This run uses the IHP SG13G2 PDK with a modified .lib file. The gates' delay, capacitance and power values were changed, so the results differ from those of the original IHP SG13G2. The other PDK files (.lef, .gds, wire RC) are unchanged.

--- src/rtl/evt_stream_pkg.sv ---
// Shared types for the event FIFO stream adapter.
// Stats registers are present only with EVT_FIFO_ADAPTER_STATS_EN.
package evt_stream_pkg;

  localparam int EVT_MAX_READ_LATENCY = 4;

  typedef struct packed {
    logic [31:0] beat_cnt;
    logic [31:0] stall_cnt;
  } evt_stream_stats_t;

  function automatic logic [31:0] sat_inc(
    input logic [31:0] v
  );
    return (v == '1) ? v : v + 32'd1;
  endfunction

endpackage

--- src/rtl/evt_skid_buffer.sv ---
// Circular skid buffer holding words returned by the SRAM.
// Read side is registered storage only.
module evt_skid_buffer
  import evt_stream_pkg::*;
#(
  parameter int DATA_WIDTH = 32,
  parameter int DEPTH      = 2
) (
  input  logic                         clk_i,
  input  logic                         rst_i,
  input  logic                         clear,
  input  logic                         write,
  input  logic [DATA_WIDTH-1:0]        write_data,
  input  logic                         read,
  output logic [$clog2(DEPTH+1)-1:0]   occupancy,
  output logic [DATA_WIDTH-1:0]        head_data
);

  localparam int OW = $clog2(DEPTH+1);
  localparam int PW = (DEPTH > 1) ? $clog2(DEPTH) : 1;

  logic [DATA_WIDTH-1:0] mem_q [DEPTH];
  logic [PW-1:0]         head_q;
  logic [PW-1:0]         tail_q;
  logic [OW-1:0]         occ_q;

  function automatic logic [PW-1:0] wrap_inc(
    input logic [PW-1:0] p
  );
    return (p == PW'(DEPTH-1)) ? '0 : p + PW'(1);
  endfunction

  always_ff @(posedge clk_i) begin
    if (rst_i) begin
      for (int i = 0; i < DEPTH; i++) begin
        mem_q[i] <= '0;
      end
      head_q <= '0;
      tail_q <= '0;
      occ_q  <= '0;
    end else if (clear) begin
      head_q <= '0;
      tail_q <= '0;
      occ_q  <= '0;
    end else begin
      if (write) begin
        mem_q[tail_q] <= write_data;
        tail_q        <= wrap_inc(tail_q);
      end
      if (read) begin
        head_q <= wrap_inc(head_q);
      end
      case ({write, read})
        2'b10:   occ_q <= occ_q + OW'(1);
        2'b01:   occ_q <= occ_q - OW'(1);
        default: occ_q <= occ_q;
      endcase
    end
  end

  assign occupancy = occ_q;
  assign head_data = mem_q[head_q];

  // A write into a full buffer without a read would lose a word.
  a_no_overflow: assert property (
    @(posedge clk_i) disable iff (rst_i || clear)
    !(write && !read && occ_q == OW'(DEPTH))
  ) else $fatal(1, "evt_skid_buffer overflow");

endmodule

--- src/rtl/evt_fifo_stream_adapter.sv ---
// SRAM event FIFO read side to valid/ready stream adapter.
// Define EVT_FIFO_ADAPTER_STATS_EN to build the beat/stall counters.
module evt_fifo_stream_adapter
  import evt_stream_pkg::*;
#(
  parameter int DATA_WIDTH   = 32,
  parameter int READ_LATENCY = 1
) (
  input  logic                  clk_i,
  input  logic                  rst_i,
  input  logic                  flush_i,
  input  logic                  fifo_empty_i,
  output logic                  fifo_pop_o,
  input  logic [DATA_WIDTH-1:0] fifo_data_i,
  output logic                  valid_o,
  input  logic                  ready_i,
  output logic [DATA_WIDTH-1:0] data_o,
  output logic [31:0]           beat_cnt_o,
  output logic [31:0]           stall_cnt_o
);

  localparam int SKID_DEPTH = READ_LATENCY + 1;
  localparam int CW = $clog2(2*SKID_DEPTH) + 1;
  localparam int OW = $clog2(SKID_DEPTH+1);

  logic [READ_LATENCY-1:0] inflight_q;
  logic [READ_LATENCY-1:0] inflight_d;
  logic [CW-1:0]           inflight_cnt;
  logic [CW-1:0]           demand;
  logic [OW-1:0]           occ;
  logic                    deq;
  logic                    capture;

  assign valid_o = (occ != '0);
  assign deq     = valid_o & ready_i;
  assign capture = inflight_q[READ_LATENCY-1];

  always_comb begin
    inflight_cnt = '0;
    for (int i = 0; i < READ_LATENCY; i++) begin
      inflight_cnt = inflight_cnt + CW'(inflight_q[i]);
    end
  end

  // Words owed to the buffer after this cycle must still fit.
  assign demand = CW'(occ) + inflight_cnt - CW'(deq);

  assign fifo_pop_o = ~rst_i & ~flush_i & ~fifo_empty_i
                    & (demand < CW'(SKID_DEPTH));

  always_comb begin
    inflight_d = (inflight_q << 1)
               | READ_LATENCY'(fifo_pop_o);
  end

  always_ff @(posedge clk_i) begin
    if (rst_i || flush_i) begin
      inflight_q <= '0;
    end else begin
      inflight_q <= inflight_d;
    end
  end

  evt_skid_buffer #(
    .DATA_WIDTH (DATA_WIDTH),
    .DEPTH      (SKID_DEPTH)
  ) u_skid (
    .clk_i      (clk_i),
    .rst_i      (rst_i),
    .clear      (flush_i),
    .write      (capture),
    .write_data (fifo_data_i),
    .read       (deq),
    .occupancy  (occ),
    .head_data  (data_o)
  );

`ifdef EVT_FIFO_ADAPTER_STATS_EN
  evt_stream_stats_t stats_q;

  always_ff @(posedge clk_i) begin
    if (rst_i) begin
      stats_q <= '0;
    end else begin
      if (deq) begin
        stats_q.beat_cnt <= sat_inc(stats_q.beat_cnt);
      end
      if (valid_o && !ready_i) begin
        stats_q.stall_cnt <= sat_inc(stats_q.stall_cnt);
      end
    end
  end

  assign beat_cnt_o  = stats_q.beat_cnt;
  assign stall_cnt_o = stats_q.stall_cnt;
`else
  assign beat_cnt_o  = '0;
  assign stall_cnt_o = '0;
`endif

endmodule

--- config.mk ---
export PLATFORM = ihp-sg13g2
export DESIGN_NAME = evt_fifo_stream_adapter
export DESIGN_NICKNAME = d
export VERILOG_FILES = /design/src/rtl/evt_stream_pkg.sv /design/src/rtl/evt_skid_buffer.sv /design/src/rtl/evt_fifo_stream_adapter.sv
export SDC_FILE = /design/constraint.sdc
export NUM_CORES = 1
export LEC_CHECK = 0
export BUFFER_PORTS_ARGS = -buffer_cell sg13g2_buf_2
export CAP_MARGIN = 20
export CORE_MARGIN = 24
export CORE_UTILIZATION = 45
export CTS_CLUSTER_DIAMETER = 30
export DETAILED_ROUTE_END_ITERATION = 8
export LIB_FILES = /design/modified/sg13g2_stdcell_typ_1p20V_25C.lib
export PLACE_DENSITY = 0.72
export SLEW_MARGIN = 5
export SYNTH_ARGS = -nofsm -noshare
export SYNTH_HDL_FRONTEND = slang
export SYNTH_SLANG_ARGS = --single-unit
--- constraint.sdc ---
create_clock -name clk_i -period 1.2 [get_ports clk_i]
set_input_delay 0.12 -clock clk_i [delete_from_list [all_inputs] [get_ports clk_i]]
set_output_delay 0.12 -clock clk_i [all_outputs]
set_load 0.005 [all_outputs]
--- ihp-sg13g2_excerpts/config.mk ---
# Excerpt of ihp-sg13g2/config.mk
# The design's config.mk overrides what is set with ?=.
export DONT_USE_CELLS += \
sg13g2_lgcp_1 \
sg13g2_sighold \
sg13g2_slgcp_1 \
sg13g2_dfrbp_2
export IO_PLACER_V ?= Metal2
export IO_PLACER_H ?= Metal3
export CORE_MARGIN ?= 17.5
export PLACE_DENSITY ?= 0.65
export MIN_ROUTING_LAYER    ?= Metal2
export MAX_ROUTING_LAYER    ?= Metal5
--- ihp-sg13g2_excerpts/tech.lef ---
# Excerpt of ihp-sg13g2/lef/sg13g2_tech.lef
LAYER Metal2
  TYPE ROUTING ;
  DIRECTION VERTICAL ;
  PITCH 0.48 ;
  WIDTH 0.20 ;
END Metal2
LAYER Metal3
  TYPE ROUTING ;
  DIRECTION HORIZONTAL ;
  PITCH 0.42 ;
  WIDTH 0.20 ;
END Metal3
LAYER Metal4
  TYPE ROUTING ;
  DIRECTION VERTICAL ;
  PITCH 0.48 ;
  WIDTH 0.20 ;
END Metal4
LAYER Metal5
  TYPE ROUTING ;
  DIRECTION HORIZONTAL ;
  PITCH 0.42 ;
  WIDTH 0.20 ;
END Metal5
# Excerpt of ihp-sg13g2/lef/sg13g2_stdcell.lef
SITE CoreSite
  CLASS CORE ;
  SIZE 0.48 BY 3.78 ;
END CoreSite
--- ihp-sg13g2_excerpts/setRC.tcl ---
# Excerpt of ihp-sg13g2/setRC.tcl
# Resistance in kohm and capacitance in pF, per um of wire. Final timing uses extracted values instead.
set_layer_rc -layer Metal2 -resistance 2.53519E-03 -capacitance 1.69121E-04
set_layer_rc -layer Metal3 -resistance 1.54329E-03 -capacitance 1.82832E-04
set_layer_rc -layer Metal4 -resistance 6.31424E-04 -capacitance 1.66454E-04
set_layer_rc -layer Metal5 -resistance 6.84051E-04 -capacitance 8.57431E-05
set_wire_rc -signal -resistance 2.07259E-03 -capacitance 1.73072E-04
set_wire_rc -clock -resistance 2.48603E-03 -capacitance 1.44812E-04
--- ihp-sg13g2_excerpts/modified/cells.lib ---
/* modified .lib (not the original values) */
/* Excerpt of the modified library that the flow read. Cells: for some kinds of gate, the type with
   the most instances after synthesis (run 1). Some cells of the worst setup path after synthesis
   (run 1) are included. Some of that path's arcs have their delay table, with only the index points
   near the path's slews and loads. Where several tables fit an arc's edges, the slowest sets its
   delay; tables that set no delay on this path are left out. The other tables are samples, cut to
   their first index points. Everything else is left out. */
/* /design/modified/sg13g2_stdcell_typ_1p20V_25C.lib (modified) */
library (sg13g2_stdcell_typ_1p20V_25C) {
  delay_model : table_lookup;
  capacitive_load_unit (1,pf);
  leakage_power_unit : "1pW";
  time_unit : "1ns";
  voltage_unit : "1V";
  input_threshold_pct_fall : 50;
  input_threshold_pct_rise : 50;
  nom_voltage : 1.2;
  output_threshold_pct_fall : 50;
  output_threshold_pct_rise : 50;
  slew_lower_threshold_pct_fall : 20;
  slew_lower_threshold_pct_rise : 20;
  slew_upper_threshold_pct_fall : 80;
  slew_upper_threshold_pct_rise : 80;
  power_lut_template (POWER_7x7ds1) {
    variable_1 : input_transition_time;
    variable_2 : total_output_net_capacitance;
  }
  lu_table_template (TIMING_DELAY_7x7ds1) {
    variable_1 : input_net_transition;
    variable_2 : total_output_net_capacitance;
  }
  power_lut_template (passive_POWER_7x1ds1) {
    variable_1 : input_transition_time;
  }
  cell (sg13g2_a21oi_1) {
    area : 9.072;
    cell_leakage_power : 74.41;
    pin (Y) {
      direction : "output";
      function : "!((A1*A2)+B1)";
      max_capacitance : 0.3;
      timing () {
        related_pin : "A1";
        timing_sense : negative_unate;
        timing_type : combinational;
        cell_rise (TIMING_DELAY_7x7ds1) {
          index_1 ("0.0186, 0.0966");
          index_2 ("0.001, 0.0234, 0.039");
          values ( \
            "0.0417501, 0.159046, 0.239175", \
            "0.0646565, 0.187934, 0.268441" \
          );
        }
      }
    }
    pin (A1) {
      direction : "input";
      capacitance : 0.0037674;
    }
    pin (A2) {
      direction : "input";
      capacitance : 0.00381186;
    }
    pin (B1) {
      direction : "input";
      capacitance : 0.00359786;
    }
  }
  cell (sg13g2_and2_1) {
    area : 9.072;
    cell_leakage_power : 55.044;
    pin (X) {
      direction : "output";
      function : "(A*B)";
      max_capacitance : 0.3;
      timing () {
        related_pin : "A";
        timing_sense : positive_unate;
        timing_type : combinational;
        cell_rise (TIMING_DELAY_7x7ds1) {
          index_1 ("0.0186, 0.0966");
          index_2 ("0.001, 0.0234, 0.039");
          values ( \
            "0.0861867, 0.175607, 0.232421", \
            "0.128033, 0.218719, 0.275434" \
          );
        }
      }
    }
    pin (A) {
      direction : "input";
      capacitance : 0.00345788;
    }
    pin (B) {
      direction : "input";
      capacitance : 0.00344912;
    }
  }
  cell (sg13g2_buf_1) {
    area : 7.2576;
    cell_leakage_power : 63.9839;
    pin (X) {
      direction : "output";
      function : "A";
      max_capacitance : 0.3;
      timing () {
        related_pin : "A";
        timing_sense : positive_unate;
        timing_type : combinational;
        cell_rise (TIMING_DELAY_7x7ds1) {
          index_1 ("0.0186, 0.0966, 0.174");
          index_2 ("0.001, 0.0234, 0.039");
          values ( \
            "0.0377727, 0.0876394, 0.120757", \
            "0.0630605, 0.113413, 0.146585", \
            "0.0788789, 0.129792, 0.162901" \
          );
        }
      }
    }
    pin (A) {
      direction : "input";
      capacitance : 0.00244446;
    }
  }
  cell (sg13g2_dfrbpq_1) {
    area : 48.9888;
    cell_leakage_power : 367.572;
    pin (Q) {
      direction : "output";
      function : "IQ";
      max_capacitance : 0.3;
      timing () {
        related_pin : "CLK";
        timing_sense : non_unate;
        timing_type : rising_edge;
        cell_rise (TIMING_DELAY_7x7ds1) {
          index_1 ("0.0186, 0.0966");
          index_2 ("0.001, 0.0234");
          values ( \
            "0.228216, 0.323472", \
            "0.283069, 0.379165" \
          );
        }
      }
    }
    pin (CLK) {
      direction : "input";
      capacitance : 0.0034344;
      internal_power () {
        rise_power (passive_POWER_7x1ds1) {
          index_1 ("0.0186, 0.0966, 0.174");
          values ( \
            "0.0129248, 0.0124728, 0.0125037" \
          );
        }
      }
    }
    pin (D) {
      direction : "input";
      capacitance : 0.00176033;
    }
    pin (RESET_B) {
      direction : "input";
      capacitance : 0.00630746;
    }
    ff (IQ,IQN) {
      clear : "RESET_B'";
      clocked_on : "CLK";
      next_state : "D";
    }
  }
  cell (sg13g2_inv_1) {
    area : 5.4432;
    cell_leakage_power : 25.2013;
    pin (Y) {
      direction : "output";
      function : "!(A)";
      max_capacitance : 0.3;
      timing () {
        related_pin : "A";
        timing_sense : negative_unate;
        timing_type : combinational;
        cell_fall (TIMING_DELAY_7x7ds1) {
          index_1 ("0.0186, 0.0966, 0.174");
          index_2 ("0.001, 0.0234");
          values ( \
            "0.0276385, 0.100286", \
            "0.055161, 0.163811", \
            "0.0700655, 0.211134" \
          );
        }
      }
    }
    pin (A) {
      direction : "input";
      capacitance : 0.00352696;
    }
  }
  cell (sg13g2_mux2_1) {
    area : 18.144;
    cell_leakage_power : 110.853;
    pin (X) {
      direction : "output";
      function : "(!S*A0)+(S*A1)";
      max_capacitance : 0.3;
      timing () {
        related_pin : "S";
        timing_sense : negative_unate;
        timing_type : combinational;
        when : "(A0 * !A1)";
        cell_fall (TIMING_DELAY_7x7ds1) {
          index_1 ("0.0186, 0.0966, 0.174");
          index_2 ("0.001, 0.0234, 0.039");
          values ( \
            "0.145537, 0.214918, 0.252852", \
            "0.180592, 0.249897, 0.287958", \
            "0.202929, 0.272111, 0.310329" \
          );
        }
      }
      internal_power () {
        related_pin : "S";
        rise_power (POWER_7x7ds1) {
          index_1 ("0.0186, 0.0966, 0.174");
          index_2 ("0.001, 0.0234");
          values ( \
            "0.00998445, 0.0104031", \
            "0.00988397, 0.0102814", \
            "0.00984965, 0.0101692" \
          );
        }
      }
    }
    pin (A0) {
      direction : "input";
      capacitance : 0.00280836;
    }
    pin (A1) {
      direction : "input";
      capacitance : 0.00291346;
    }
    pin (S) {
      direction : "input";
      capacitance : 0.00510081;
    }
  }
  cell (sg13g2_nand2b_1) {
    area : 9.072;
    cell_leakage_power : 77.1708;
    pin (Y) {
      direction : "output";
      function : "!(!A_N*B)";
      max_capacitance : 0.3;
      timing () {
        related_pin : "A_N";
        timing_sense : positive_unate;
        timing_type : combinational;
        cell_rise (TIMING_DELAY_7x7ds1) {
          index_1 ("0.0186, 0.0966, 0.174");
          index_2 ("0.001, 0.0234, 0.039");
          values ( \
            "0.0447973, 0.101104, 0.138532", \
            "0.0734793, 0.130277, 0.167866", \
            "0.0915685, 0.148886, 0.186415" \
          );
        }
      }
    }
    pin (A_N) {
      direction : "input";
      capacitance : 0.00248882;
    }
    pin (B) {
      direction : "input";
      capacitance : 0.00335816;
    }
  }
  cell (sg13g2_nor2b_1) {
    area : 9.072;
    cell_leakage_power : 65.129;
    pin (Y) {
      direction : "output";
      function : "!(A+!B_N)";
      max_capacitance : 0.3;
      timing () {
        related_pin : "A";
        timing_sense : negative_unate;
        timing_type : combinational;
        cell_rise (TIMING_DELAY_7x7ds1) {
          index_1 ("0.0186, 0.0966");
          index_2 ("0.001, 0.0234, 0.039");
          values ( \
            "0.0392074, 0.186578, 0.286664", \
            "0.0646621, 0.22573, 0.325944" \
          );
        }
      }
      internal_power () {
        related_pin : "B_N";
        rise_power (POWER_7x7ds1) {
          index_1 ("0.0186, 0.0966");
          index_2 ("0.001, 0.0234, 0.039");
          values ( \
            "0.00371096, 0.00385322, 0.00384306", \
            "0.00362623, 0.00380831, 0.00388799" \
          );
        }
      }
    }
    pin (A) {
      direction : "input";
      capacitance : 0.00382976;
    }
    pin (B_N) {
      direction : "input";
      capacitance : 0.00296837;
    }
  }
  cell (sg13g2_o21ai_1) {
    area : 9.072;
    cell_leakage_power : 103.845;
    pin (Y) {
      direction : "output";
      function : "!((A1+A2)*B1)";
      max_capacitance : 0.3;
      timing () {
        related_pin : "A1";
        timing_sense : negative_unate;
        timing_type : combinational;
        cell_rise (TIMING_DELAY_7x7ds1) {
          index_1 ("0.0186, 0.0966");
          index_2 ("0.001, 0.0234");
          values ( \
            "0.0929097, 0.310842", \
            "0.132534, 0.355884" \
          );
        }
      }
    }
    pin (A1) {
      direction : "input";
      capacitance : 0.00397843;
    }
    pin (A2) {
      direction : "input";
      capacitance : 0.00394191;
    }
    pin (B1) {
      direction : "input";
      capacitance : 0.00378736;
    }
  }
  cell (sg13g2_or2_1) {
    area : 9.072;
    cell_leakage_power : 99.9586;
    pin (X) {
      direction : "output";
      function : "(A+B)";
      max_capacitance : 0.3;
      timing () {
        related_pin : "A";
        timing_sense : positive_unate;
        timing_type : combinational;
        cell_rise (TIMING_DELAY_7x7ds1) {
          index_1 ("0.0186, 0.0966, 0.174");
          index_2 ("0.001, 0.0234, 0.039");
          values ( \
            "0.0783497, 0.170054, 0.230426", \
            "0.130007, 0.222439, 0.282884", \
            "0.163321, 0.256961, 0.31735" \
          );
        }
      }
    }
    pin (A) {
      direction : "input";
      capacitance : 0.00345625;
    }
    pin (B) {
      direction : "input";
      capacitance : 0.00321597;
    }
  }
  cell (sg13g2_tiehi) {
    area : 7.2576;
    cell_leakage_power : 48.1949;
    pin (L_HI) {
      direction : "output";
      function : "1";
    }
  }
  cell (sg13g2_xnor2_1) {
    area : 14.5152;
    cell_leakage_power : 85.6975;
    pin (Y) {
      direction : "output";
      function : "!(A^B)";
      max_capacitance : 0.3;
      timing () {
        related_pin : "A";
        timing_sense : non_unate;
        timing_type : combinational;
        cell_rise (TIMING_DELAY_7x7ds1) {
          index_1 ("0.0186, 0.0966, 0.174");
          index_2 ("0.001, 0.0234, 0.039");
          values ( \
            "0.0446048, 0.15286, 0.226605", \
            "0.067189, 0.179238, 0.253281", \
            "0.0812187, 0.202021, 0.276703" \
          );
        }
      }
    }
    pin (A) {
      direction : "input";
      capacitance : 0.0062964;
    }
    pin (B) {
      direction : "input";
      capacitance : 0.00569891;
    }
  }
}
(results with the modified .lib)
## Word-level counts from Yosys, hierarchy flattened

Memory sizes are Yosys's and may differ from the RTL's. A register that Yosys moved wholly into a read port is not among the register bits.
Cells that the tools add are included.

| storage, ports and cells | value |
|---|---|
| register bits after elaboration | 5 |
| RAM bits | 64 |
| input port bits | 37 |
| output and inout port bits | 98 |
| logic and storage cells | 40 |
| memories | 1 |

Memories:

| name | words | bits a word | rd ports | clocked after Yosys merged registers in | wr ports | line | source |
|---|---|---|---|---|---|---|---|
| u_skid.mem_q | 2 | 32 | 1 | 1 | 2 | evt_skid_buffer.sv:22 | `logic [DATA_WIDTH-1:0] mem_q [DEPTH];` |

| operators by class | value |
|---|---|
| add/subtract/negate cells | 6 |
| magnitude comparators | 1 |
| equal/unequal tests | 2 |
| mux-type cells | 14 |
| bitwise logic cells | 7 |
| reductions and logical operators | 5 |

Operators with widths:

| operator | count |
|---|---|
| two-way mux 32 bit | 1 |
| OR reduction 32 bit | 1 |
| two-way mux 1 bit | 12 |
| bitwise AND 1 bit | 4 |
| one-hot mux 2 bit (2 select lines) | 1 |
| nonzero test 2 bit | 2 |
| adder 2 x 1 -> 3 bit | 1 |
| < comparator 3 x 2 -> 1 bit, second input constant | 1 |
| inverter 1 bit | 3 |
| subtractor 3 x 1 -> 3 bit | 1 |
| adder 1 bit, second input constant | 2 |
| adder 2 x 1 -> 2 bit, second input constant | 1 |
| equality test 2 x 1 -> 1 bit, second input constant | 1 |
| equality test 2 bit, second input constant | 1 |
| OR reduction 2 bit | 1 |
| subtractor 2 x 1 -> 2 bit, second input constant | 1 |
| logical OR 1 bit | 1 |

## Depth between registers and ports, before layout

Gate-level depths: netlist (run 1).

| depth | value |
|---|---|
| depth after elaboration | 6 |
| mapped depth | 5 |
| gate-level depth less buffers | 3 |

## Hierarchy

From an unflattened synthesis (run 1), not the netlist that was laid out.

| second synthesis, totals | value |
|---|---|
| cell total of the unflattened synthesis | 428 |
| area, all modules | 7239.4 µm² |

Modules (own cells, without submodules):

| module | instances | cells each | area each (µm²) | sequential area each (µm²) |
|---|---|---|---|---|
| evt_skid_buffer | 1 | 351 | 6622.5 | 3380.2 |
| evt_fifo_stream_adapter | 1 | 77 | 616.9 | 49.0 |

## Worst setup path after synthesis (run 1)

No wires, ideal clock.

| timing path | value |
|---|---|
| kind | register to register |
| start point | register u_skid.occ_q[1], in the netlist u_skid.occupancy[1] |
| end point | register u_skid.occ_q[0], in the netlist u_skid.occupancy[0] |
| library setup time | 0.179 ns |
| data arrival time | 0.727 ns |
| data required time | 1.021 ns |
| setup slack | 0.293 ns |
| cell stages (with the launch flop) | 4 |
| path buffers | 0 |
| cells stage by stage | dfrbpq_1 -> inv_1 -> o21ai_1 -> mux2_1 |

| between the ends | value |
|---|---|
| longest elaborated chain between the ends | 4 |
| elaborated cells on any way between the ends | 6 |
| those cells by class | 2 x eq/ne; 1 x mux; 1 x bitwise; 2 x reduce/logical |

Ends and longest elaborated chain:

| what | line | source |
|---|---|---|
| start, declared | evt_skid_buffer.sv:25 | `logic [OW-1:0] occ_q;` |
| start signal, assigned | evt_skid_buffer.sv:54 | `2'b10: occ_q <= occ_q + OW'(1);` |
| start signal, assigned | evt_skid_buffer.sv:55 | `2'b01: occ_q <= occ_q - OW'(1);` |
| start signal, assigned | evt_skid_buffer.sv:56 | `default: occ_q <= occ_q;` |
| nonzero test 2 bit * | evt_fifo_stream_adapter.sv:34 | `assign valid_o = (occ != '0);` |
| bitwise AND 1 bit * | evt_fifo_stream_adapter.sv:35 | `assign deq = valid_o & ready_i;` |
| equality test 2 x 1 -> 1 bit / equality test 2 bit (equally long branches) | evt_skid_buffer.sv:53 | `case ({write, read})` |
| one-hot mux 2 bit (2 select lines) / nonzero test 2 bit (equally long branches) | -- |  |

Every way passes the cells marked *; elsewhere a longest branch is shown, timed or not.
A chain may end at the register's enable or synchronous reset.

## Use of the excerpt's cells after synthesis (run 1)

Instances and area:

| cell type | count | area (µm²) |
|---|---|---|
| mux2_1 | 97 | 1760.0 |
| buf_1 | 75 | 544.3 |
| dfrbpq_1 | 70 | 3429.2 |
| nor2b_1 | 64 | 580.6 |
| and2_1 | 4 | 36.3 |
| nand2b_1 | 3 | 27.2 |
| a21oi_1 | 2 | 18.1 |
| o21ai_1 | 2 | 18.1 |
| or2_1 | 2 | 18.1 |
| xnor2_1 | 1 | 14.5 |
| tiehi | 1 | 7.3 |
| inv_1 | 1 | 5.4 |
| other types (11) | 18 | 275.8 |
| total | 340 | 6735.1 |

## Cell delays on the worst setup path before layout (run 1)

No wires, ideal clock.

| launch | value |
|---|---|
| kind | register to register |
| launch clock arrival | 0.0000 ns |

Arcs:

| cell type | pins | edge in and out | input transition (ns) | output load (pF) | arc delay (ns) | arrival at the output (ns) |
|---|---|---|---|---|---|---|
| dfrbpq_1 | CLK -> Q | rise -> rise | 0.0000 | 0.0180 | 0.2870 | 0.2870 |
| inv_1 | A -> Y | rise -> fall | 0.1200 | 0.0070 | 0.0915 | 0.3786 |
| o21ai_1 | A1 -> Y | fall -> rise | 0.0643 | 0.0052 | 0.1571 | 0.5357 |
| mux2_1 | S -> X | rise -> fall | 0.1263 | 0.0018 | 0.1916 | 0.7272 |

| at the end point | value |
|---|---|
| data arrival time | 0.7272 ns |
| data required time | 1.0206 ns |
| setup slack | 0.2934 ns |

(results with the modified .lib)
==> results.md, run 1 <==
* Status: complete, but fails checks
* Failing checks: max-fanout violations
* Worst slew pin tran at between 150 and 200 ps
* Pwr per Cell Area at 697 mW/mm²
* Synth-to-layout area growth at 23.4%
* Worst-case headroom to the max-slew limit at between 90% and 100%
* Hold Fails Final Rpt at 0
* DRT Metal2 WL at 7.22 mm
* GRT Max-Usage Layer: Metal2
* Clk pwr share at between 30 and 40%
* Share of layout cells above drive strength 1 at between 10% and 20%
* Clk_skew at 3.20 ps
* Sequential share of power at around 65%
* Die Width at between 150 and 200 µm
* Combinational share of power at 4.0%
* DR WL Metal3 at about 5.7 mm
* DP Area at 0.00785 mm²
* Vias in the first global route at 2,718
* CP required at 1080 ps
* Seq/Total Area, Yosys at between 50% and 60%
* Reg2reg start: u_skid.tail_q
* Starting DRT DRC Count at 79
* Vias at approximately 2,300
* Setup Buffers After CTS at 0
* GRT Metal4 Usage at 0%
* Skew-Pair Late Insertion Delay at between 200 and 300 ps
* CP Class: reg2out
* CTS H-tree depth at 4
* Unrepaired setup endpoints after global routing: false
* Tot GR Track Use at 6.10%
* Setup TNS Final at 0 ps
* WHS Endpoint: capture
* Reg2reg setup slack at 190 ps
* Largest net degree at the start of global routing at 17
* Fin crit share at 91.2%
* Std-Cell Rows at 31
* Switching power total at 0.884 mW
* Dpl hpwl at 10.5 mm
* Worst hold path cell count at 3
* Initial antenna violation count at 0
* Antenna-violating nets left at 0
* Flops & latches, synth at 70
* Cell Count Post-Placement at 491
* Final std cells w/o fill at 518
* GR Util Metal2 at 15.0%
* Worst flop-to-flop path endpoint: u_skid.mem_q[0][17]
* Setup ws final at around 110 ps
* Via density at approximately 4.5
* Hold Path Class: in2reg
* Max-fanout violation count at 1
* Diode count at 0
* Initial DRT Pass Iterations at 4
* Crit. End Element: output port
* Gr ovfl total at 0
* Port buffer count at 70
* Internal Power at between 4 and 5 mW
* CP max FO at 8
* Clock root cell: buf_4
* Peak supply drop at 18.8 mV
* Metal4 WL post-DR at ~46 µm
* Ys Warns at 1
* Synth cell types at 23
* Max Clock Freq at 0.914 GHz
* CORE AREA at 0.0143 mm²
* Tapcell count at 0
* Hold Startpoint: fifo_empty_i
* CTS tree: built
* Multi-input logic area at roughly 0.0026 mm²
* R2r worst-path depth at 4
* Gpl congestion at 0.539
* Fin crit period at 1090 ps
* Die Area at around 0.029 mm²
* Final core area utilization at 58.2%
* Routed Wire Length at ~13 mm
* Final instance area at between 0.008 and 0.009 mm²
* First-pass GRT wire length at ~19 mm
* CTS Buf Count at 17
* Synthesized cell area at between 0.006 and 0.007 mm²
* Switching share of total power at roughly 15%
* Clk sinks at 70
* Syn_area_per_cell at 19.8 µm²
* DRC at 0
* Post-synthesis cell count at 340
* FF+latch area at 0.00343 mm²
* Worst Path Arrival at 970 ps
* Setup Slack @ Placement at roughly 170 ps
* Max Cap Viol at 0
* # IOs at about 140
* Bufs on Longest Clock Path at 2
* Drt wl/cell at 25.0 µm
* Die Ht at 170 µm
* Lkg Pwr at 323 nW
* Finish-stage setup viols at 0
* Clock Pin Slew Worst Setup and Hold Paths at 20 ps
* Routing usage on Metal3 at 9.92%
* Fill cell count at 765
* Slew Limit Fails at 0
* Final layout net count at between 500 and 600
* Nature of the critical path startpoint: register
* Initial Util at 47.1%
power by group through the flow:
| stage | combinational (mW) | clock (mW) | sequential [mW] |
|---|---|---|---|
| after CTS | 0.218 | 1.86 | 3.75 |
| after detailed placement | 0.217 | 0 | 3.78 |
| after floorplan | 0.172 | 0 | 3.78 |
| final | 0.233 | 1.81 | 3.75 |
| after global routing | 0.263 | 1.96 | 3.75 |
| after global placement | 0.215 | 0 | 3.78 |
kinds of logic (layout without fill, tap and decap cells):
kind of cell / Yosys count / count (layout) / share of synthesized area [%]
DFF: 70 / 70 / 50.9
and+or+nand+nor: 80 / 80 / 10.9
AOI/OAI and AO/OA: 5 / 5 / 0.727
other: 2 / 134 / 0.216
muxes: 97 / 97 / 26.1
xor gates and xnor gates: 2 / 2 / 0.431
buffers and inverters: 84 / 130 / 10.7
layer usage:
metal,up-vias,share of wire (%)
Metal4,0,0.35
Metal3,11,44
Metal2,999,56
Metal1,1333,-
Metal5,-,0
synthesized netlist by cell type:
master	instances	area, µm²
mux2_1	97	1760
buf_1	75	544
dfrbpq_1	70	3430
nor2b_1	64	581
buf_8	6	142
and2_1	4	36.3
nand2b_1	3	27.2
a21oi_1	2	18.1
buf_4	2	29.0
nand2_1	2	14.5
o21ai_1	2	18.1
or2_1	2	18.1
a21o_1	1	12.7
and4_1	1	14.5
inv_1	1	5.44
nand3_1	1	9.07
nand3b_1	1	12.7
nor2_2	1	10.9
nor3_1	1	9.07
tiehi	1	7.26
tielo	1	7.26
xnor2_1	1	14.5
xor2_1	1	14.5
stage by stage:
stage | total power, mW | hold WS (ps)
final | 5.79 | 50.7
after global routing | 5.97 | 32.3
after CTS | 5.83 | 33.6
after detailed placement | 4.00 | 309
after global placement | 3.99 | 307
after floorplan | 3.95 | 253
cell usage in the layout (no fill, tap or decap), types with 2 or more instances in the layout:
cell / instances
nand2b_1: 3
nor2b_1: 64
buf_1: 27
nand2_1: 2
tielo: 64
buf_4: 3
o21ai_1: 2
dfrbpq_1: 70
tiehi: 70
mux2_1: 97
or2_1: 2
a21oi_1: 2
buf_8: 16
buf_2: 73
inv_1: 11
and2_1: 4
final cells by class:
| class | count | share of cell area [%] |
|---|---|---|
| Clock buffer | 17 | 4.72 |
| Clock inverter | 10 | 0.655 |
| Inverter | 1 | 0.0655 |
| Multi-Input combinational cell | 184 | 30.9 |
| Sequential cell | 70 | 41.3 |
| Tie cell | 134 | 11.7 |
| Timing Repair Buffer | 102 | 10.7 |
state kept, by name (all words and copies together), names as in the netlist, named ones only:
name	cells
u_skid.mem_q	64
u_skid.occupancy	2
capture	1
u_skid.head_q	1
u_skid.tail_q	1
timing repair:
action / CTS / global route
endpoints found under the setup margin: 15 / 8
gates resized for setup: 2 / 2
hold buffers: 0 / 0
worst max path at each step:
stage | from | to | cells past startpoint
after global routing | register | data_o[26] | 3
after global placement | rst_i | u_skid.mem_q[1][13] | 6
after CTS | register | data_o[12] | 4
final | register | data_o[12] | 4
after detailed placement | u_skid.tail_q | u_skid.mem_q[0][10] | 4
after floorplan | u_skid.occupancy[1] | u_skid.occupancy[0] | 3
critical path, cell delays in order (launching register included):
cell and delay [ps]:
dfrbpq_1 260, buf_2 110, buf_4 110, mux2_1 180, buf_2 60
No activity file was read; power rests on OpenSTA's default activity.
==> run 2, diff against run 1 <==
--- a/config.mk
+++ b/config.mk
@@ -12,7 +12,7 @@
 export CTS_CLUSTER_DIAMETER = 30
 export DETAILED_ROUTE_END_ITERATION = 8
 export LIB_FILES = /design/modified/sg13g2_stdcell_typ_1p20V_25C.lib
-export PLACE_DENSITY = 0.72
+export PLACE_DENSITY = 0.75
 export SLEW_MARGIN = 5
 export SYNTH_ARGS = -nofsm -noshare
 export SYNTH_HDL_FRONTEND = slang
==> constraint.sdc (replaced) <==
create_clock -name clk_i -period 0.9 [get_ports clk_i]
set_input_delay 0.09 -clock clk_i [delete_from_list [all_inputs] [get_ports clk_i]]
set_output_delay 0.09 -clock clk_i [all_outputs]
set_load 0.005 [all_outputs]
(results with the modified .lib)
==> run 2 against run 1 <==
The flow finishes with violations (max-fanout violations, negative setup slack); worst hold slack worse by 17 ps; global-route usage up 0.19 points; sequential cell count unchanged; setup slack worse by 220 ps; critical path type unchanged; largest cell class unchanged.
==> results.md, run 2 (synthesis results as in run 1) <==
* Synth-to-layout area growth at 35.0%
* Largest net degree at the start of global routing at 17 (unchanged)
* Drt wl/cell at 25.2 µm (+0.81%)
* Via density at 4.53 (+0.20%)
* Crit. End Element: output port
* Clock Pin Slew Worst Setup and Hold Paths at 30 ps (about the same)
* Hold Path Class: in2reg
* Die Width at 170 µm (unchanged)
* Share of layout cells above drive strength 1 at 23.7% (+5.7 points)
* Max-fanout violation count at 1 (unchanged)
* Antenna-violating nets left at 0 (unchanged)
* CTS tree: built
* CTS Buf Count at 17 (unchanged)
* Clk sinks at 70 (unchanged)
* Initial antenna violation count at 0 (unchanged)
* Setup Slack @ Placement at -17.8 ps (-185 ps)
* Fill cell count at 704 (-8.0%)
* Vias in the first global route at 2,829 (+4.1%)
* Fin crit period at 1010 ps
* Peak supply drop at 20.9 mV (+11%)
* # IOs at 135 (unchanged)
* CP required at 810 ps (-270 ps)
* First-pass GRT wire length at 19.7 mm (+3.1%)
* Clk_skew at 2.60 ps (-0.595 ps)
* Gr ovfl total at 0 (unchanged)
* Most common cell after layout, fill and taps aside: mux2_1
* Max Clock Freq at 0.986 GHz
* Std-Cell Rows at 31 (unchanged)
* Setup TNS Final at -4090 ps (-4090 ps)
* Bufs on Longest Clock Path at 2 (unchanged)
* Failing checks: max-fanout violations, negative setup slack
* DRC at 0 (unchanged)
* Cell Count Post-Placement at 500 (+1.8%)
* Reg with most FFs: u_skid.mem_q
* Diode count at 0 (unchanged)
* Hold slack final at 33.5 ps (-17.1 ps)
* Starting DRT DRC Count at 119 (+51%)
* Nature of the critical path startpoint: register
* Setup ws final at -114 ps (-219 ps)
* CORE AREA at 0.0143 mm² (unchanged)
* Vias at 2,470 (+5.4%)
* Worst Path Arrival at 920 ps (-50 ps)
* Max Cap Viol at 0 (unchanged)
* Fin crit share at 113%
* Gpl congestion at 0.535 (-0.72%)
* DP Area at 0.00807 mm² (+2.7%)
* Final layout net count at 574 (+4.9%)
* Final instance area at 0.00909 mm² (+9.4%)
* Commonest cells after routing, fill and taps aside: 97 x mux2_1, 77 x buf_2, 70 x tiehi
* Status: complete, but fails checks
* # hold bufs at CTS at 0 (unchanged)
* Tot GR Track Use at 6.29% (+0.19 points)
* Slew Limit Fails at 0 (unchanged)
* Worst-case headroom to the max-slew limit at 93.9% (+1.6 points)
* Lkg Pwr at 295 nW (-8.7%)
* Clock root cell: buf_4
* Worst slew pin tran at 154 ps (-41.1 ps)
* Unrepaired setup endpoints after global routing: true
* Finish-stage setup viols at 70 (+70)
* Hold Fails Final Rpt at 0 (unchanged)
* Pwr per Cell Area at 855 mW/mm² (+23%)
* Initial Util at 47.1% (unchanged)
* CTS H-tree depth at 4 (unchanged)
* Max reg flops at 64 (unchanged)
* Skew-Pair Late Insertion Delay at 250 ps (about the same)
* Initial DRT Pass Iterations at 4 (unchanged)
* Dpl hpwl at 10.7 mm (+1.3%)
* CP max FO at 5 (-3)
* Die Ht at 170 µm (unchanged)
* Port buffer count at 70 (unchanged)
* Final std cells w/o fill at 545 (+5.2%)
* Tapcell count at 0 (unchanged)
* CP Class: reg2out
* Routed Wire Length at 13.8 mm (+6.1%)
* Die Area at 0.0290 mm² (unchanged)
run 2: changes by cell type in the layout (fill, tap and decap cells not counted), moves of 2 or more:
cell      delta
buf_1        -2
buf_16       +8
buf_2        +4
buf_4        +3
buf_8       +14
dfrbpq_1     -4
dfrbpq_2     +4
run 2: worst max-delay path, cell delays in order (launching register included):
cell,delay (ps)
dfrbpq_2,300
buf_8,90
buf_8,60
mux2_1,160
buf_2,60
run 2: per-stage QoR:
| stage | util [%] | total power, mW |
|---|---|---|
| 3_5_place_dp | 56.5 | 5.35 |
| 4_1_cts | 61.3 | 7.79 |
| 5_1_grt | 63.6 | 8.01 |
| 2_1_floorplan | - | 5.27 |
| 3_3_place_gp | 56.5 | 5.34 |
| 6_report | 63.6 | 7.77 |
run 2: worst paths after layout:
kind | start | endpoint | slack, ps | cells after the start
worst max-delay path | register | data_o[21] | -110 | 4
worst min-delay path | fifo_empty_i | capture | 30 | 3
worst max register to register | u_skid.occupancy[0] | register | -110 | 6
worst min register to register | u_skid.head_q | u_skid.head_q | 490 | 2
run 2: area by class of cell:
type | instances | area, µm² | share of cell area [%]
sequential | 70 | 3440 | 37.8
clock buffer | 17 | 392 | 4.31
timing repair buffer | 129 | 1650 | 18.1
clock inverter | 10 | 54.4 | 0.599
multi-input combinational | 184 | 2590 | 28.4
tie | 134 | 973 | 10.7
inverter | 1 | 5.44 | 0.0599
run 2: routing by layer:
layer	global-route usage [%]	vias up	routed length, µm
Metal4	0	0	60
Metal2	15.7	1065	7850
Metal3	10.1	18	5840
Metal1	-	1387	-
Metal5	0	-	0
run 2: what timing repair did:
| item | in CTS | in global routing |
|---|---|---|
| pin swaps | 3 | 3 |
| resized for setup | 17 | 31 |
| cloned | 0 | 0 |
| setup buffers | 12 | 8 |
| endpoints found under the setup margin | 65 | 91 |
run 2: report_power, final:
part,total (mW),switching [mW],internal (mW)
sequential,5.00,0.0119,4.99
clock,2.41,0.988,1.43
combinational,0.358,0.199,0.159
==> run 3, diff against run 2 <==
--- a/config.mk
+++ b/config.mk
@@ -12,7 +12,7 @@
 export CTS_CLUSTER_DIAMETER = 30
 export DETAILED_ROUTE_END_ITERATION = 8
 export LIB_FILES = /design/modified/sg13g2_stdcell_typ_1p20V_25C.lib
-export PLACE_DENSITY = 0.75
+export PLACE_DENSITY = 0.72
 export SLEW_MARGIN = 5
 export SYNTH_ARGS = -nofsm -noshare
 export SYNTH_HDL_FRONTEND = slang
==> constraint.sdc (replaced) <==
create_clock -name clk_i -period 1.06 [get_ports clk_i]
set_input_delay 0.106 -clock clk_i [delete_from_list [all_inputs] [get_ports clk_i]]
set_output_delay 0.106 -clock clk_i [all_outputs]
set_load 0.005 [all_outputs]
(results with the modified .lib)
==> run 3 against run 2 <==
The flow finishes with violations (max-fanout violations); combinational power fell by 25%; power fell by 16%; non-clock buffer count fell by 24; worst hold slack improved by 26 ps; global-route usage fell by 0.25 points; clock skew barely moved; design area fell by 6.2%; routed wire length fell by 6.4%; critical path depth did not move.
==> results.md, run 3 (synthesis results as in run 1) <==
* Status: complete, but fails checks
* Failing checks: max-fanout violations
* Unrepaired setup endpoints after global routing: true
* Clk_skew at 2.75 ps (+0.149 ps)
* Most common cell after layout, fill and taps aside: mux2_1
* Fin crit share at 96.6%
* Tapcell count at 0 (unchanged)
* Hold Startpoint: fifo_data_i[7]
* CORE AREA at 0.0143 mm² (unchanged)
* Nature of the critical path startpoint: register
* Final layout net count at 550 (-4.2%)
* Commonest cells after routing, fill and taps aside: 97 x mux2_1, 76 x buf_2, 70 x tiehi
* # IOs at 135 (unchanged)
* Die Width at 170 µm (unchanged)
* Gpl congestion at 0.539 (+0.75%)
* Final instance area at 0.00853 mm² (-6.2%)
* CP Class: reg2out
* Initial antenna violation count at 0 (unchanged)
* Fin crit period at just over 1000 ps
* Hold Path Class: in2reg
* Worst path cell trace: buf_8 > buf_1 > mux2_1 > buf_2
* Vias in the first global route at 2,748 (-2.9%)
* CP required at 950 ps (+140 ps)
* CTS H-tree depth at 4 (unchanged)
* Finish-stage setup viols at 0 (-100%)
* Die Ht at 170 µm (unchanged)
* Clock root cell: buf_4
* Slew Limit Fails at 0 (unchanged)
* Max reg flops at 64 (unchanged)
* DP Area at 0.00786 mm² (-2.5%)
* Antenna-violating nets left at 0 (unchanged)
* Share of layout cells above drive strength 1 at 20.5% (-3.1 points)
* Pwr per Cell Area at 769 mW/mm² (-10%)
* Largest net degree at the start of global routing at 17 (unchanged)
* Synth-to-layout area growth at 26.6%
* Via density at 4.55 (+0.33%)
* Setup TNS Final at 0 ps (+4090 ps)
* Max Cap Viol at 0 (unchanged)
* FF+latch area at 0.00343 mm² (about the same)
* Skew-Pair Late Insertion Delay at 250 ps (about the same)
* Max-fanout violation count at 1 (unchanged)
* WP buf/inv at 3 (unchanged)
* Hold slack final at 59.4 ps (+25.8 ps)
* Max incr delay on CP at 290 ps (about the same)
* DRC at 0 (unchanged)
* Diode count at 0 (unchanged)
* Worst slew pin tran at 174 ps (+20.4 ps)
* Gr ovfl total at 0 (unchanged)
* Tot GR Track Use at 6.04% (-0.25 points)
* Std-Cell Rows at 31 (unchanged)
* Bufs on Longest Clock Path at 2 (unchanged)
* Fill cell count at 754 (+7.1%)
* Worst-case headroom to the max-slew limit at 93.0% (-0.81 points)
* Multi-input logic area at 0.00258 mm² (-0.14%)
* Peak supply drop at 9.52 mV (-54%)
* Max Clock Freq at 0.976 GHz
* Clk sinks at 70 (unchanged)
* # hold bufs at CTS at 0 (unchanged)
* Clock Pin Slew Worst Setup and Hold Paths at 20 ps (about the same)
* Reg2reg start: u_skid.tail_q
* Initial Util at 47.1% (unchanged)
* CTS Buf Count at 17 (unchanged)
* Initial DRT Pass Iterations at 6 (+2)
* CTS tree: built
* Setup Slack @ Placement at 78.4 ps (+96.2 ps)
* CP max FO at 4 (-1)
* Dpl hpwl at 10.3 mm (-3.5%)
* Crit path max-delay cell type: dfrbpq_2
* Hold Fails Final Rpt at 0 (unchanged)
* Starting DRT DRC Count at 62 (-48%)
* Die Area at 0.0290 mm² (unchanged)
* Vias at 2,369 (-4.1%)
* Crit path max-delay family: flip-flops
* Crit. End Element: output port
* Worst Path Arrival at 920 ps (about the same)
* Setup ws final at 35.9 ps (+150 ps)
* Reg with most FFs: u_skid.mem_q
* First-pass GRT wire length at 19.0 mm (-3.8%)
* Lkg Pwr at 316 nW (+7.1%)
* Drt wl/cell at 24.7 µm (-2.1%)
* Port buffer count at 70 (unchanged)
* Routed Wire Length at 12.9 mm (-6.4%)
## run 3: cell types whose count changed in the layout (fill, tap and decap cells not counted), sizes merged
cell / before / now
buf: 146 / 122
## run 3: final timing paths
| check | to | slack (ps) | depth (start not counted) |
|---|---|---|---|
| max reg2reg | u_skid.mem_q[0][15] | 80 | 4 |
| min reg2reg | u_skid.head_q | 490 | 2 |
| min | u_skid.mem_q[0][7] | 60 | 2 |
| max | data_o[2] | 40 | 4 |
## run 3: layout make-up
cell class	count	share of cell area, %
Sequential cell	70	40.3
Timing Repair Buffer	105	12.7
Multi-Input combinational cell	184	30.3
Clock inverter	10	0.638
Tie cell	134	11.4
Clock buffer	17	4.60
Inverter	1	0.0638
## run 3: what timing repair did
action	in CTS	in global routing
gates cloned	0	0
endpoints found under the hold margin	0	0
setup endpoints to repair	32	28
pin swaps	0	0
setup buffers	2	3
resized for setup	6	17
## run 3: report_power, final
group | total, mW | internal [mW] | switching, mW
sequential | 4.25 | 4.24 | 0.0100
clock | 2.04 | 1.21 | 0.829
combinational | 0.270 | 0.111 | 0.159
total | 6.56 | 5.56 | 0.997
## run 3: metrics by stage
step	power, mW	utilization (%)	cells
final	6.56	59.7	521
after global routing	6.76	59.7	521
after CTS	6.59	58.5	518
after detailed placement	4.53	55.0	489
after global placement	4.52	55.0	489
after floorplan	4.47	-	472
## run 3: worst register-to-register path: stages (launching register included)
cell,delay [ps]
dfrbpq_1,290
nand3b_1,80
buf_2,70
buf_1,150
mux2_1,210
## run 3: layer usage
metal,routed length [µm],GRT usage (%)
Metal4,41,0
Metal2,6980,14.2
Metal3,5840,10.3
Metal5,0,0
